### config.mk
export PLATFORM = ihp-sg13g2
export DESIGN_NAME = pe_ec_scheduler
export DESIGN_NICKNAME = d
export VERILOG_FILES = /design/src/rtl/pe_ec_scheduler.sv
export SDC_FILE = /design/constraint.sdc
export NUM_CORES = 1
export LEC_CHECK = 0
export ABC_AREA = 1
export BUFFER_PORTS_ARGS = -buffer_cell sg13g2_buf_4
export CAP_MARGIN = 20
export CORE_ASPECT_RATIO = 0.8
export CORE_MARGIN = 20
export CORE_UTILIZATION = 59
export CTS_CLUSTER_SIZE = 8
export DETAILED_ROUTE_END_ITERATION = 8
export GPL_ROUTABILITY_DRIVEN = 0
export PLACE_DENSITY_LB_ADDON = 0.3
export SLEW_MARGIN = 20
export SYNTH_ARGS = -nofsm -noshare
export SYNTH_HDL_FRONTEND = slang
export SYNTH_SLANG_ARGS = --single-unit
### constraint.sdc
create_clock -name clk -period 2 [get_ports clk]
set_input_delay 0 -clock clk [delete_from_list [all_inputs] [get_ports clk]]
set_output_delay 0 -clock clk [all_outputs]
set_load 0.02 [all_outputs]
### src/rtl/pe_ec_scheduler.sv
// rtl/pe_ec_scheduler.sv - request/capture/pack sequencer for one binary conv+pool+binarize PE
module pe_ec_scheduler #(
    parameter int OUT_H        = 16,
    parameter int OUT_W        = 16,
    parameter int N_CH         = 64,
    parameter int PACK_W       = 32,
    parameter int PINDEX_WIDTH = 2,
    parameter int PE_LAT       = 1,
    localparam int RW = (OUT_H  > 1) ? $clog2(OUT_H)  : 1,
    localparam int CW = (OUT_W  > 1) ? $clog2(OUT_W)  : 1,
    localparam int HW = (N_CH   > 1) ? $clog2(N_CH)   : 1
) (
    input  logic                             clk,
    input  logic                             rst_n,
    input  logic                             start,
    input  logic                             abort,
    output logic                             busy,
    output logic                             done,
    output logic                             req_valid,
    input  logic                             req_ready,
    output logic [RW-1:0]                    req_row,
    output logic [CW-1:0]                    req_col,
    output logic [HW-1:0]                    req_ch,
    input  logic                             pe_data,
    input  logic [PINDEX_WIDTH-1:0]          pe_pindex,
    output logic                             out_valid,
    input  logic                             out_ready,
    output logic [PACK_W-1:0]                out_data,
    output logic [PACK_W*PINDEX_WIDTH-1:0]   out_pidx,
    output logic                             out_last
);

    localparam int SW = (PACK_W > 1) ? $clog2(PACK_W) : 1;
    localparam int LW = $clog2(PE_LAT + 1);

    typedef enum logic [2:0] {
        S_IDLE = 3'd0,
        S_REQ  = 3'd1,
        S_WAIT = 3'd2,
        S_CAPT = 3'd3,
        S_EMIT = 3'd4,
        S_DONE = 3'd5
    } state_t;

    state_t                            state_q, state_d;
    logic [RW-1:0]                     row_q, row_d;
    logic [CW-1:0]                     col_q, col_d;
    logic [HW-1:0]                     ch_q, ch_d;
    logic [SW-1:0]                     slot_q, slot_d;
    logic [LW-1:0]                     lat_q, lat_d;
    logic [PACK_W-1:0]                 data_q, data_d;
    logic [PACK_W*PINDEX_WIDTH-1:0]    pidx_q, pidx_d;

    logic last_pos;
    logic ch_wrap;
    logic col_wrap;

    assign ch_wrap  = (ch_q == HW'(N_CH - 1));
    assign col_wrap = (col_q == CW'(OUT_W - 1));
    assign last_pos = ch_wrap && col_wrap && (row_q == RW'(OUT_H - 1));

    always_comb begin
        state_d = state_q;
        row_d   = row_q;
        col_d   = col_q;
        ch_d    = ch_q;
        slot_d  = slot_q;
        lat_d   = lat_q;
        data_d  = data_q;
        pidx_d  = pidx_q;

        // abort outranks every handshake; in IDLE it is ignored so start wins
        if (abort && (state_q != S_IDLE)) begin
            state_d = S_IDLE;
            row_d   = '0;
            col_d   = '0;
            ch_d    = '0;
            slot_d  = '0;
            lat_d   = '0;
        end else begin
            case (state_q)
                S_IDLE: begin
                    if (start) begin
                        state_d = S_REQ;
                    end
                end
                S_REQ: begin
                    if (req_ready) begin
                        state_d = S_WAIT;
                        lat_d   = LW'(PE_LAT);
                    end
                end
                S_WAIT: begin
                    lat_d = lat_q - LW'(1);
                    if (lat_q == LW'(1)) begin
                        state_d = S_CAPT;
                    end
                end
                S_CAPT: begin
                    data_d[slot_q] = pe_data;
                    pidx_d[int'(slot_q)*PINDEX_WIDTH +: PINDEX_WIDTH] = pe_pindex;
                    if (slot_q == SW'(PACK_W - 1)) begin
                        state_d = S_EMIT;
                    end else begin
                        ch_d    = ch_q + HW'(1);
                        slot_d  = slot_q + SW'(1);
                        state_d = S_REQ;
                    end
                end
                S_EMIT: begin
                    if (out_ready) begin
                        if (last_pos) begin
                            state_d = S_DONE;
                        end else begin
                            state_d = S_REQ;
                            slot_d  = '0;
                            if (ch_wrap) begin
                                ch_d = '0;
                                if (col_wrap) begin
                                    col_d = '0;
                                    row_d = row_q + RW'(1);
                                end else begin
                                    col_d = col_q + CW'(1);
                                end
                            end else begin
                                ch_d = ch_q + HW'(1);
                            end
                        end
                    end
                end
                S_DONE: begin
                    state_d = S_IDLE;
                    row_d   = '0;
                    col_d   = '0;
                    ch_d    = '0;
                    slot_d  = '0;
                    lat_d   = '0;
                end
                default: begin
                    state_d = S_IDLE;
                end
            endcase
        end
    end

    always_ff @(posedge clk or negedge rst_n) begin
        if (!rst_n) begin
            state_q <= S_IDLE;
            row_q   <= '0;
            col_q   <= '0;
            ch_q    <= '0;
            slot_q  <= '0;
            lat_q   <= '0;
            data_q  <= '0;
            pidx_q  <= '0;
        end else begin
            state_q <= state_d;
            row_q   <= row_d;
            col_q   <= col_d;
            ch_q    <= ch_d;
            slot_q  <= slot_d;
            lat_q   <= lat_d;
            data_q  <= data_d;
            pidx_q  <= pidx_d;
        end
    end

    // every output is a decode of registered state, so no input reaches an output combinationally
    assign busy      = (state_q == S_REQ) || (state_q == S_WAIT) ||
                       (state_q == S_CAPT) || (state_q == S_EMIT);
    assign done      = (state_q == S_DONE);
    assign req_valid = (state_q == S_REQ);
    assign req_row   = row_q;
    assign req_col   = col_q;
    assign req_ch    = ch_q;
    assign out_valid = (state_q == S_EMIT);
    assign out_data  = data_q;
    assign out_pidx  = pidx_q;
    assign out_last  = (state_q == S_EMIT) && last_pos;

endmodule
==> flow_metrics.env, run 1 <==
export IMPL_critical_path_most_common_cell="sg13g2_dlygate4sd3_1"
export IMPL_worst_path_max_fanout=5
export IMPL_insertion_delay_ns=0.37
export IMPL_wl_metal3_um=11100
export IMPL_combPwrFrac=0.186
export IMPL_number_of_antenna_violations_at_the_first_check_in_global_routing=0
export IMPL_timing_max_slew_rel_slack=0.867
export IMPL_nWellTaps=0
export IMPL_gr_total_overflow=0
export IMPL_core_um2=16500
export IMPL_synthesis_area_per_instance_um2=16.5
export IMPL_p_seq_frac=0.438
export IMPL_n_antenna_cell=0
export IMPL_fmax_mhz=597
export IMPL_fp_dieArea_um2=29100
export IMPL_deepest_level_of_the_cts_h_tree=5
export IMPL_synth_seq_cells=119
export IMPL_routedWlPerCell_um=30.4
export IMPL_placed_area_um2=11800
export IMPL_fin_cells=820
export IMPL_result_of_the_run="complete, but fails checks"
export IMPL_global_route_wire_length_before_repair_um=38300
export IMPL_port_buffer_count=123
export IMPL_vias_per_cell=6.48
export IMPL_die_height_um=157
export IMPL_post_drt_antenna_nets=0
export IMPL_clock_skew_final_ns=0.0144
export IMPL_syn_nets=619
export IMPL_track_usage=0.116
export IMPL_crit_start="state_q[0]$_DFFE_PN0P_"
export IMPL_synth_area_leaders="sg13g2_dfrbpq_1, sg13g2_nand2_1, sg13g2_o21ai_1"
export IMPL_cts_tree="built"
export IMPL_path_cells="nand2_1 -> nor2_1 -> nand3b_1 -> dlygate4sd3_1 -> o21ai_1 -> dlygate4sd3_1"
export IMPL_synthToLayoutAreaGrowth_pct=35.0
export IMPL_clockBufferDepth=3
export IMPL_drcViolationCount=0
export IMPL_worst_ep_required_time_ns=2.25
export IMPL_metal2Wirelength_um=12400
export IMPL_fin_ws_ns=0.324
export IMPL_route_vias_total=5312
export IMPL_crit_type="register to register"
export IMPL_hold_crit_path_type="primary input to register"
export IMPL_inserted_clock_buffers=49
export IMPL_ioPinCount=124
export IMPL_arrival_ns=1.92
export IMPL_min_delay_start="pe_data"
export IMPL_preCtsSetupSlack_ns=0.456
export IMPL_ir_worst_vdd_v=0.00611
export IMPL_max_fanout_violation_count=1
export IMPL_placement_rows=30
export IMPL_netlist_cell_type_count=25
export IMPL_synth_top_area_cell="sg13g2_dfrbpq_1"
export IMPL_nets=822
export IMPL_p_leak_nw=324
export IMPL_synthesis_instances=610
export IMPL_drive_gt1_frac=0.276
export IMPL_cpPeakStageDelay_ns=0.43
export IMPL_timing_final_max_slew_violations=0
export IMPL_violations_in_the_final_reports="max-fanout violations"
export IMPL_p_int_mw=6.69
export IMPL_clk_transition_reported_paths_ns=0.02
export IMPL_power_clock_fraction=0.376
export IMPL_drt_pass1_iter_count=5
export IMPL_metal4_length_um=1400
export IMPL_timing_final_crit_period_ns=1.68
export IMPL_drt_initial_drc_count=409
export IMPL_synth_cell_area_um2=10000
export IMPL_wl_final_um=24900
export IMPL_path_delay_family="buffers and inverters"
export IMPL_p_sw_mw=2.21
export IMPL_tns_ns=0
export IMPL_power_per_cell_area_nw_per_um2=657
export IMPL_critical_path_buf_inv_count=2
export IMPL_timing_critical_path_from_type="register"
export IMPL_finalCritPeriodShare=0.838
export IMPL_grt_setup_unrepaired="false"
export IMPL_yosys_warnings=1
export IMPL_synth_seq_area_share=0.581
export IMPL_tightest_slew_ns=0.333
export IMPL_floorplan_die_width_um=186
export IMPL_dpl_hpwl_um=17000
export IMPL_switching_share=0.248
export IMPL_final_hold_worst_slack_ns=0.0332
export IMPL_finalHoldViolations=0
export IMPL_layout_filler_cells=542
export IMPL_setup_viol=0
export IMPL_endpoint_kind="register"
export IMPL_cts_resized=0
export IMPL_maxCapViolations=0
export IMPL_grt_pass1_vias=5203
export IMPL_design_area_um2=13500
export IMPL_cts_root_buf="sg13g2_buf_8"
export IMPL_cp_slowest_cell="sg13g2_dlygate4sd3_1"
export IMPL_crit_reg2reg_launch="state_q[0]$_DFFE_PN0P_"
export IMPL_clock_sink_count=119
export IMPL_area_share_of_the_largest_cell_type_after_synthesis=0.581
export IMPL_floorplan_initialDensity=0.609
export IMPL_cell_count_after_placement=753
export IMPL_largest_net_degree_at_the_start_of_global_routing=17
-- final timing paths --
check	end	slack, ns	depth (start not counted)
setup / recovery	state_q[0]$_DFFE_PN0P_	0.32	6
hold / removal	out_data[23]$_DFFE_PN0P_	0.03	3
setup reg to reg	state_q[0]$_DFFE_PN0P_	0.32	6
hold reg to reg	lat_q$_DFFE_PN0P_	0.29	2
max in group asynchronous	lat_q$_DFFE_PN0P_	1.06	5
min in group asynchronous	out_pidx[41]$_DFFE_PN0P_	0.22	2
-- cell families after synthesis --
group	after synthesis	share of synthesized area
simple gates	314	0.259
flops	119	0.581
compound gates	110	0.101
buf+inv	61	0.0503
xor+xnor	4	0.00578
mux	2	0.00362
-- area by class of cell --
cell class                      instances  area [µm²]  share of cell area
Clock buffer                           49        1500               0.111
Clock inverter                          9        49.0             0.00362
Inverter                               42         241              0.0178
Multi-Input combinational cell        430        3700               0.273
Sequential cell                       119        5830               0.430
Timing Repair Buffer                  171        2220               0.164
-- metal layers --
layer | track usage | vias up | share of wire
Metal4 | 0.00204 | 2 | 0.056
Metal5 | 0 | - | 0.00044
Metal3 | 0.181 | 260 | 0.45
Metal1 | - | 2513 | -
Metal2 | 0.295 | 2537 | 0.50
-- Yosys cell counts (all sizes together) --
| master | instances |
|---|---|
| dfrbpq | 119 |
| nand3b | 4 |
| nand4 | 19 |
| xnor2 | 4 |
| nor3 | 17 |
| nand2 | 190 |
| nor2 | 57 |
| and2 | 1 |
| buf | 19 |
| o21ai | 94 |
| mux2 | 2 |
| inv | 42 |
| nand2b | 3 |
| nor2b | 3 |
| nand3 | 20 |
| a21oi | 16 |
-- layout by cell type (no fill, tap or decap), types with 20 or more instances in the layout --
cell type,Yosys,final
sg13g2_nand2_2,28,28
sg13g2_buf_8,3,33
sg13g2_dfrbpq_1,119,119
sg13g2_inv_1,35,44
sg13g2_nor2_1,45,45
sg13g2_o21ai_1,94,94
sg13g2_nand2_1,162,162
sg13g2_nand3_1,20,20
sg13g2_buf_4,4,123
sg13g2_buf_1,6,35
-- per-stage QoR --
step	total power [mW]	utilization
floorplan	4.87	-
global placement	5.40	0.718
detailed placement	5.46	0.718
CTS	8.88	0.822
global route	9.20	0.822
finish	8.90	0.822
-- power groups by stage --
| stage | clock [mW] | sequential (mW) | combinational [mW] |
|---|---|---|---|
| after detailed placement | 0 | 3.90 | 1.56 |
| final | 3.35 | 3.90 | 1.65 |
| after floorplan | 0 | 3.99 | 0.879 |
| after global routing | 3.47 | 3.92 | 1.81 |
| after CTS | 3.35 | 3.89 | 1.64 |
| after global placement | 0 | 3.89 | 1.51 |
-- tightest hold or removal path, stage by stage --
cell,delay [ns]
sg13g2_buf_4,0.06
sg13g2_inv_1,0.20
sg13g2_o21ai_1,0.11
-- sequential cells by signal (all words and copies together), names as in the netlist --
signal,cells
state_q,3
out_pidx,64
req_col,4
slot_q,5
out_data,32
lat_q,1
req_row,4
req_ch,6
-- what timing repair did --
item,4_1_cts,5_1_grt
hold buffers,9,0
hold endpoints to repair,20,0
setup buffers,0,0
No activity file was read; power rests on OpenSTA's default activity.
==> run 2: changes to the inputs <==
--- a/config.mk
+++ b/config.mk
@@ -5,12 +5,12 @@
 export SDC_FILE = /design/constraint.sdc
 export NUM_CORES = 1
 export LEC_CHECK = 0
-export ABC_AREA = 1
+export ABC_AREA = 0
 export BUFFER_PORTS_ARGS = -buffer_cell sg13g2_buf_4
 export CAP_MARGIN = 20
 export CORE_ASPECT_RATIO = 0.8
 export CORE_MARGIN = 20
-export CORE_UTILIZATION = 59
+export CORE_UTILIZATION = 55
 export CTS_CLUSTER_SIZE = 8
 export DETAILED_ROUTE_END_ITERATION = 8
 export GPL_ROUTABILITY_DRIVEN = 0
==> constraint.sdc (replaced) <==
create_clock -name clk -period 1.6 [get_ports clk]
set_input_delay 0 -clock clk [delete_from_list [all_inputs] [get_ports clk]]
set_output_delay 0 -clock clk [all_outputs]
set_load 0.02 [all_outputs]
==> flow_metrics.env, run 2 <==
export IMPL_drt_pass1_iter_count=4
export IMPL_drcViolationCount=0
export IMPL_fin_cells=680
export IMPL_crit_type="register to register"
export IMPL_gr_total_overflow=0
export IMPL_synthesis_instances=476
export IMPL_hold_crit_path_type="primary input to register"
export IMPL_inserted_clock_buffers=49
export IMPL_use_metal2=0.236
export IMPL_ff2ff_setup_slack_ns=0.15
export IMPL_crit_start="state_q[2]$_DFFE_PN0P_"
export IMPL_ioPinCount=124
export IMPL_track_usage=0.0945
export IMPL_arrival_ns=1.68
export IMPL_synth_top_area_cell="sg13g2_dfrbpq_1"
export IMPL_synth_cell_area_um2=10100
export IMPL_nWellTaps=0
export IMPL_cts_resized=0
export IMPL_setup_viol=0
export IMPL_nets=682
export IMPL_fmax_mhz=688
export IMPL_finalHoldViolations=0
export IMPL_deepest_level_of_the_cts_h_tree=5
export IMPL_timing_max_slew_rel_slack=0.842
export IMPL_grt_busiest_layer="Metal2"
export IMPL_drt_initial_drc_count=202
export IMPL_fp_dieArea_um2=30900
export IMPL_tightest_slew_ns=0.395
export IMPL_n_antenna_cell=0
export IMPL_synth_seq_cells=119
export IMPL_vias_per_cell=6.28
export IMPL_placement_rows=31
export IMPL_insertion_delay_ns=0.37
export IMPL_dpl_hpwl_um=15800
export IMPL_floorplan_die_width_um=192
export IMPL_p_seq_frac=0.455
export IMPL_netlist_top_cells_count="sg13g2_dfrbpq_1, sg13g2_mux2_1, sg13g2_o21ai_1"
export IMPL_multi_input_comb_area_um2=3770
export IMPL_min_delay_start="req_ready"
export IMPL_syn_nets=485
export IMPL_route_vias_total=4271
export IMPL_finalCritPeriodShare=0.908
export IMPL_endpoint_kind="register"
export IMPL_worst_path_max_fanout=8
export IMPL_post_drt_antenna_nets=0
export IMPL_gr_usage_metal3=0.151
export IMPL_clk_transition_reported_paths_ns=0.02
export IMPL_power_per_cell_area_nw_per_um2=746
export IMPL_die_height_um=161
export IMPL_use_metal4=0
export IMPL_worst_ep_required_time_ns=1.83
export IMPL_clock_sink_count=119
export IMPL_clock_skew_final_ns=0.00726
export IMPL_grt_pass1_vias=4579
export IMPL_p_leak_nw=397
export IMPL_largest_net_degree_at_the_start_of_global_routing=17
export IMPL_layout_filler_cells=662
export IMPL_synthMostInstantiatedCell="sg13g2_dfrbpq_1"
export IMPL_combPwrFrac=0.134
export IMPL_synth_area_leaders="sg13g2_dfrbpq_1, sg13g2_mux2_1, sg13g2_o21ai_1"
export IMPL_timing_final_crit_period_ns=1.45
export IMPL_synthToLayoutAreaGrowth_pct=34.0
export IMPL_result_of_the_run="complete, but fails checks"
export IMPL_largest_register_ff_count=64
export IMPL_timing_final_max_slew_violations=0
export IMPL_drive_gt1_frac=0.288
export IMPL_number_of_antenna_violations_at_the_first_check_in_global_routing=0
export IMPL_grt_setup_unrepaired="false"
export IMPL_maxCapViolations=0
export IMPL_cts_tree="built"
export IMPL_area_share_of_the_largest_cell_type_after_synthesis=0.576
export IMPL_p_sw_mw=2.17
export IMPL_max_fanout_violation_count=1
export IMPL_port_buffer_count=123
export IMPL_cell_count_after_placement=611
export IMPL_power_clock_fraction=0.410
export IMPL_p_int_mw=7.95
export IMPL_netlist_cell_type_count=38
export IMPL_synth_seq_area_share=0.576
export IMPL_wl_final_um=21600
export IMPL_cts_root_buf="sg13g2_buf_8"
export IMPL_regArea_um2=5830
export IMPL_ir_worst_vdd_v=0.00588
export IMPL_core_um2=17700
export IMPL_final_hold_worst_slack_ns=0.0332
export IMPL_yosys_warnings=1
export IMPL_leading_cell_types_in_the_layout_fill_and_taps_excluded="sg13g2_buf_4, sg13g2_dfrbpq_1, sg13g2_mux2_1"
export IMPL_global_route_wire_length_before_repair_um=33200
export IMPL_clockBufferDepth=3
export IMPL_synthFlopType="sg13g2_dfrbpq_1"
export IMPL_routedWlPerCell_um=31.8
export IMPL_timing_critical_path_from_type="register"
export IMPL_crit_reg2reg_launch="state_q[2]$_DFFE_PN0P_"
export IMPL_tns_ns=0
export IMPL_final_common_cell="sg13g2_buf_4"
export IMPL_floorplan_initialDensity=0.571
export IMPL_synthesis_area_per_instance_um2=21.2
export IMPL_switching_share=0.214
export IMPL_violations_in_the_final_reports="max-fanout violations"
run 2: changes by cell type in the layout (fill, tap and decap cells not counted), sizes merged, moves of 10 or more:
cell	previous run	this run
nand2	190	26
mux2	2	99
o21ai	94	31
nor2	57	29
inv	51	25
and2	1	17
buf	211	226
nand4	19	9
run 2: critical path: stages (launching register included):
cell	delay [ns]
sg13g2_dfrbpq_1	0.20
sg13g2_buf_1	0.18
sg13g2_nor2b_2	0.20
sg13g2_or2_2	0.16
sg13g2_buf_1	0.15
sg13g2_a22oi_1	0.09
sg13g2_nor3_1	0.22
sg13g2_o21ai_1	0.11
run 2: metrics by stage:
step / total power, mW / utilization / setup WS [ns] / cell area (µm²)
final: 10.1 / 0.765 / 0.147 / 13500
after global routing: 10.4 / 0.765 / 0.0179 / 13500
after CTS: 10.1 / 0.763 / 0.0291 / 13500
after detailed placement: 5.95 / 0.669 / 0.0253 / 11800
after global placement: 5.91 / 0.669 / 0.125 / 11800
after floorplan: 5.44 / - / 0.389 / 10100
run 2: cell type report:
type / instances / area share
clock buffer: 49 / 0.111
timing repair buffer: 184 / 0.170
inverter: 16 / 0.00643
sequential: 119 / 0.430
multi-input combinational: 303 / 0.278
clock inverter: 9 / 0.00362
run 2: path summary, 6_finish.rpt:
kind / end / depth (start not counted)
max in group asynchronous: out_data[23]$_DFFE_PN0P_ / 5
min in group asynchronous: out_pidx[1]$_DFFE_PN0P_ / 3
worst min-delay path: state_q[1]$_DFFE_PN0P_ / 4
worst max register to register: req_ch[4]$_DFFE_PN0P_ / 7
worst min register to register: out_pidx[18]$_DFFE_PN0P_ / 2
worst max-delay path: req_ch[4]$_DFFE_PN0P_ / 7
run 2: metal layers:
| metal | routed length [µm] | vias up |
|---|---|---|
| Metal5 | 14 | - |
| Metal4 | 371 | 2 |
| Metal3 | 9660 | 88 |
| Metal2 | 11600 | 2021 |
| Metal1 | - | 2160 |
run 2: power groups by stage:
stage	Combinational [mW]	Sequential, mW	Clock, mW
3_3_place_gp	1.29	4.62	0
4_1_cts	1.36	4.60	4.16
5_1_grt	1.46	4.63	4.32
2_1_floorplan	0.775	4.66	0
3_5_place_dp	1.32	4.63	0
6_report	1.36	4.60	4.15
run 2: repair_timing:
item                                   4_1_cts  5_1_grt
endpoints found under the hold margin       37        0
hold buffers                                 7        0
setup buffers                                0        4
setup endpoints to repair                    0        3
run 2: logic make-up after synthesis:
family          Yosys count  share of synthesized area
compound gates           63                     0.0615
xor+xnor                  3                    0.00431
buf+inv                  54                     0.0508
flops                   119                      0.576
mux                      99                      0.178
simple gates            138                      0.129
==> run 3: changes to the inputs <==
==> constraint.sdc (replaced) <==
create_clock -name clk -period 1.65 [get_ports clk]
set_input_delay 0 -clock clk [delete_from_list [all_inputs] [get_ports clk]]
set_output_delay 0 -clock clk [all_outputs]
set_load 0.02 [all_outputs]
==> flow_metrics.env, run 3 (synthesized netlist as in run 2, its figures left out) <==
export IMPL_timing_final_max_slew_violations=0
export IMPL_ioPinCount=124
export IMPL_drt_initial_drc_count=218
export IMPL_result_of_the_run="complete, but fails checks"
export IMPL_route_vias_total=4258
export IMPL_worst_path_max_fanout=8
export IMPL_deepest_level_of_the_cts_h_tree=5
export IMPL_grt_setup_unrepaired="false"
export IMPL_tightest_slew_ns=0.420
export IMPL_p_int_mw=7.70
export IMPL_clk_transition_reported_paths_ns=0.02
export IMPL_grt_pass1_vias=4480
export IMPL_power_per_cell_area_nw_per_um2=726
export IMPL_drive_gt1_frac=0.280
export IMPL_timing_final_crit_period_ns=1.48
export IMPL_track_usage=0.0950
export IMPL_die_height_um=161
export IMPL_insertion_delay_ns=0.37
export IMPL_clock_sink_count=119
export IMPL_drt_pass1_iter_count=4
export IMPL_cts_root_buf="sg13g2_buf_8"
export IMPL_fin_cells=674
export IMPL_critical_path_buf_inv_count=0
export IMPL_port_buffer_count=123
export IMPL_cell_count_after_placement=610
export IMPL_largest_net_degree_at_the_start_of_global_routing=17
export IMPL_wl_final_um=21400
export IMPL_cts_tree="built"
export IMPL_hold_crit_path_type="primary input to async pin"
export IMPL_crit_type="register to register"
export IMPL_nets=676
export IMPL_path_cells="nor2_2 -> and3_1 -> nand3b_1 -> nor2_1 -> mux2_1"
export IMPL_ir_worst_vdd_v=0.0169
export IMPL_floorplan_die_width_um=192
export IMPL_ff2ff_setup_slack_ns=0.17
export IMPL_violations_in_the_final_reports="max-fanout violations"
export IMPL_power_clock_fraction=0.412
export IMPL_largest_register_ff_count=64
export IMPL_global_route_wire_length_before_repair_um=33000
export IMPL_path_delay_family="simple AND/OR/NAND/NOR gates"
export IMPL_drcViolationCount=0
export IMPL_fp_dieArea_um2=30900
export IMPL_p_leak_nw=402
export IMPL_p_seq_frac=0.454
export IMPL_cts_post_setup_buffers_inserted=0
export IMPL_gr_total_overflow=0
export IMPL_vias_per_cell=6.32
export IMPL_floorplan_initialDensity=0.571
export IMPL_grt_busiest_layer="Metal2"
export IMPL_p_sw_mw=2.09
export IMPL_core_um2=17700
export IMPL_finalCritPeriodShare=0.894
export IMPL_timing_max_slew_rel_slack=0.833
export IMPL_layout_core_utilization=0.761
export IMPL_combPwrFrac=0.134
export IMPL_nWellTaps=0
export IMPL_final_common_cell="sg13g2_buf_4"
export IMPL_post_drt_antenna_nets=0
export IMPL_number_of_antenna_violations_at_the_first_check_in_global_routing=0
export IMPL_layout_filler_cells=661
export IMPL_inserted_clock_buffers=49
export IMPL_clock_skew_final_ns=0.0172
export IMPL_report_power_total_mw=9.79
export IMPL_cp_slowest_cell="sg13g2_nand3b_1"
export IMPL_worst_ep_required_time_ns=1.90
export IMPL_gr_usage_metal3=0.154
export IMPL_max_fanout_violation_count=1
export IMPL_setup_viol=0
export IMPL_synthToLayoutAreaGrowth_pct=33.3
export IMPL_switching_share=0.213
export IMPL_routedWlPerCell_um=31.8
export IMPL_leading_cell_types_in_the_layout_fill_and_taps_excluded="sg13g2_buf_4, sg13g2_dfrbpq_1, sg13g2_mux2_1"
export IMPL_fmax_mhz=678
export IMPL_cpPeakStageDelay_ns=0.38
export IMPL_placement_rows=31
export IMPL_clockBufferDepth=3
export IMPL_maxCapViolations=0
export IMPL_use_metal4=0
export IMPL_use_metal2=0.234
export IMPL_tns_ns=0
export IMPL_finalHoldViolations=0
export IMPL_timing_critical_path_from_type="register"
export IMPL_dpl_hpwl_um=16200
export IMPL_endpoint_kind="register"
export IMPL_n_antenna_cell=0
export IMPL_arrival_ns=1.72
-- run 3: power groups by stage --
stage	registers (mW)	logic, mW	clock network (mW)
CTS	4.45	1.31	4.04
detailed placement	4.48	1.30	0
floorplan	4.52	0.752	0
global route	4.48	1.42	4.21
finish	4.45	1.31	4.03
global placement	4.47	1.26	0
-- run 3: metrics by stage --
step,hold WS [ns],area (µm²),setup WS (ns)
2_1_floorplan,0.0970,10100,0.439
3_3_place_gp,0.206,11800,0.276
3_5_place_dp,0.213,11800,0.197
4_1_cts,0.00859,13500,0.196
5_1_grt,0.0212,13500,0.0780
6_report,0.0222,13500,0.175
-- run 3: path summary, 6_finish.rpt --
path,to,cells after the start,from
setup / recovery,out_pidx[40]$_DFFE_PN0P_,5,state_q[2]$_DFFE_PN0P_
hold / removal,out_pidx[54]$_DFFE_PN0P_,2,rst_n
setup reg to reg,out_pidx[40]$_DFFE_PN0P_,5,state_q[2]$_DFFE_PN0P_
hold reg to reg,out_pidx[23]$_DFFE_PN0P_,1,out_pidx[23]$_DFFE_PN0P_
max in group asynchronous,out_pidx[38]$_DFFE_PN0P_,3,rst_n
min in group clk,state_q[1]$_DFFE_PN0P_,4,req_ready
-- run 3: final cells by class --
type	count	area, µm²	share of cell area
clock inverters	9	49.0	0.00363
multi-input cells	303	3770	0.280
flip-flops and latches	119	5830	0.432
inverters	16	87.1	0.00646
clock buffers	49	1500	0.112
repair buffers	178	2240	0.166
-- run 3: routing by layer --
layer,wire length [µm],vias up,share of wire
Metal4,454,2,0.021
Metal3,9710,101,0.45
Metal2,11200,2007,0.52
Metal1,-,2148,-
Metal5,10,-,0.00047
-- run 3: repair_timing --
item,CTS,global route
hold endpoints to repair,28,0
resized for setup,0,0
hold buffers,6,0
-- run 3: worst register-to-register path, delay by kind of cell (launching register included) --
kind | cells | stage delay [ns]
DFF | 1 | 0.19
muxes | 1 | 0.22
and+or+nand+nor | 4 | 0.96
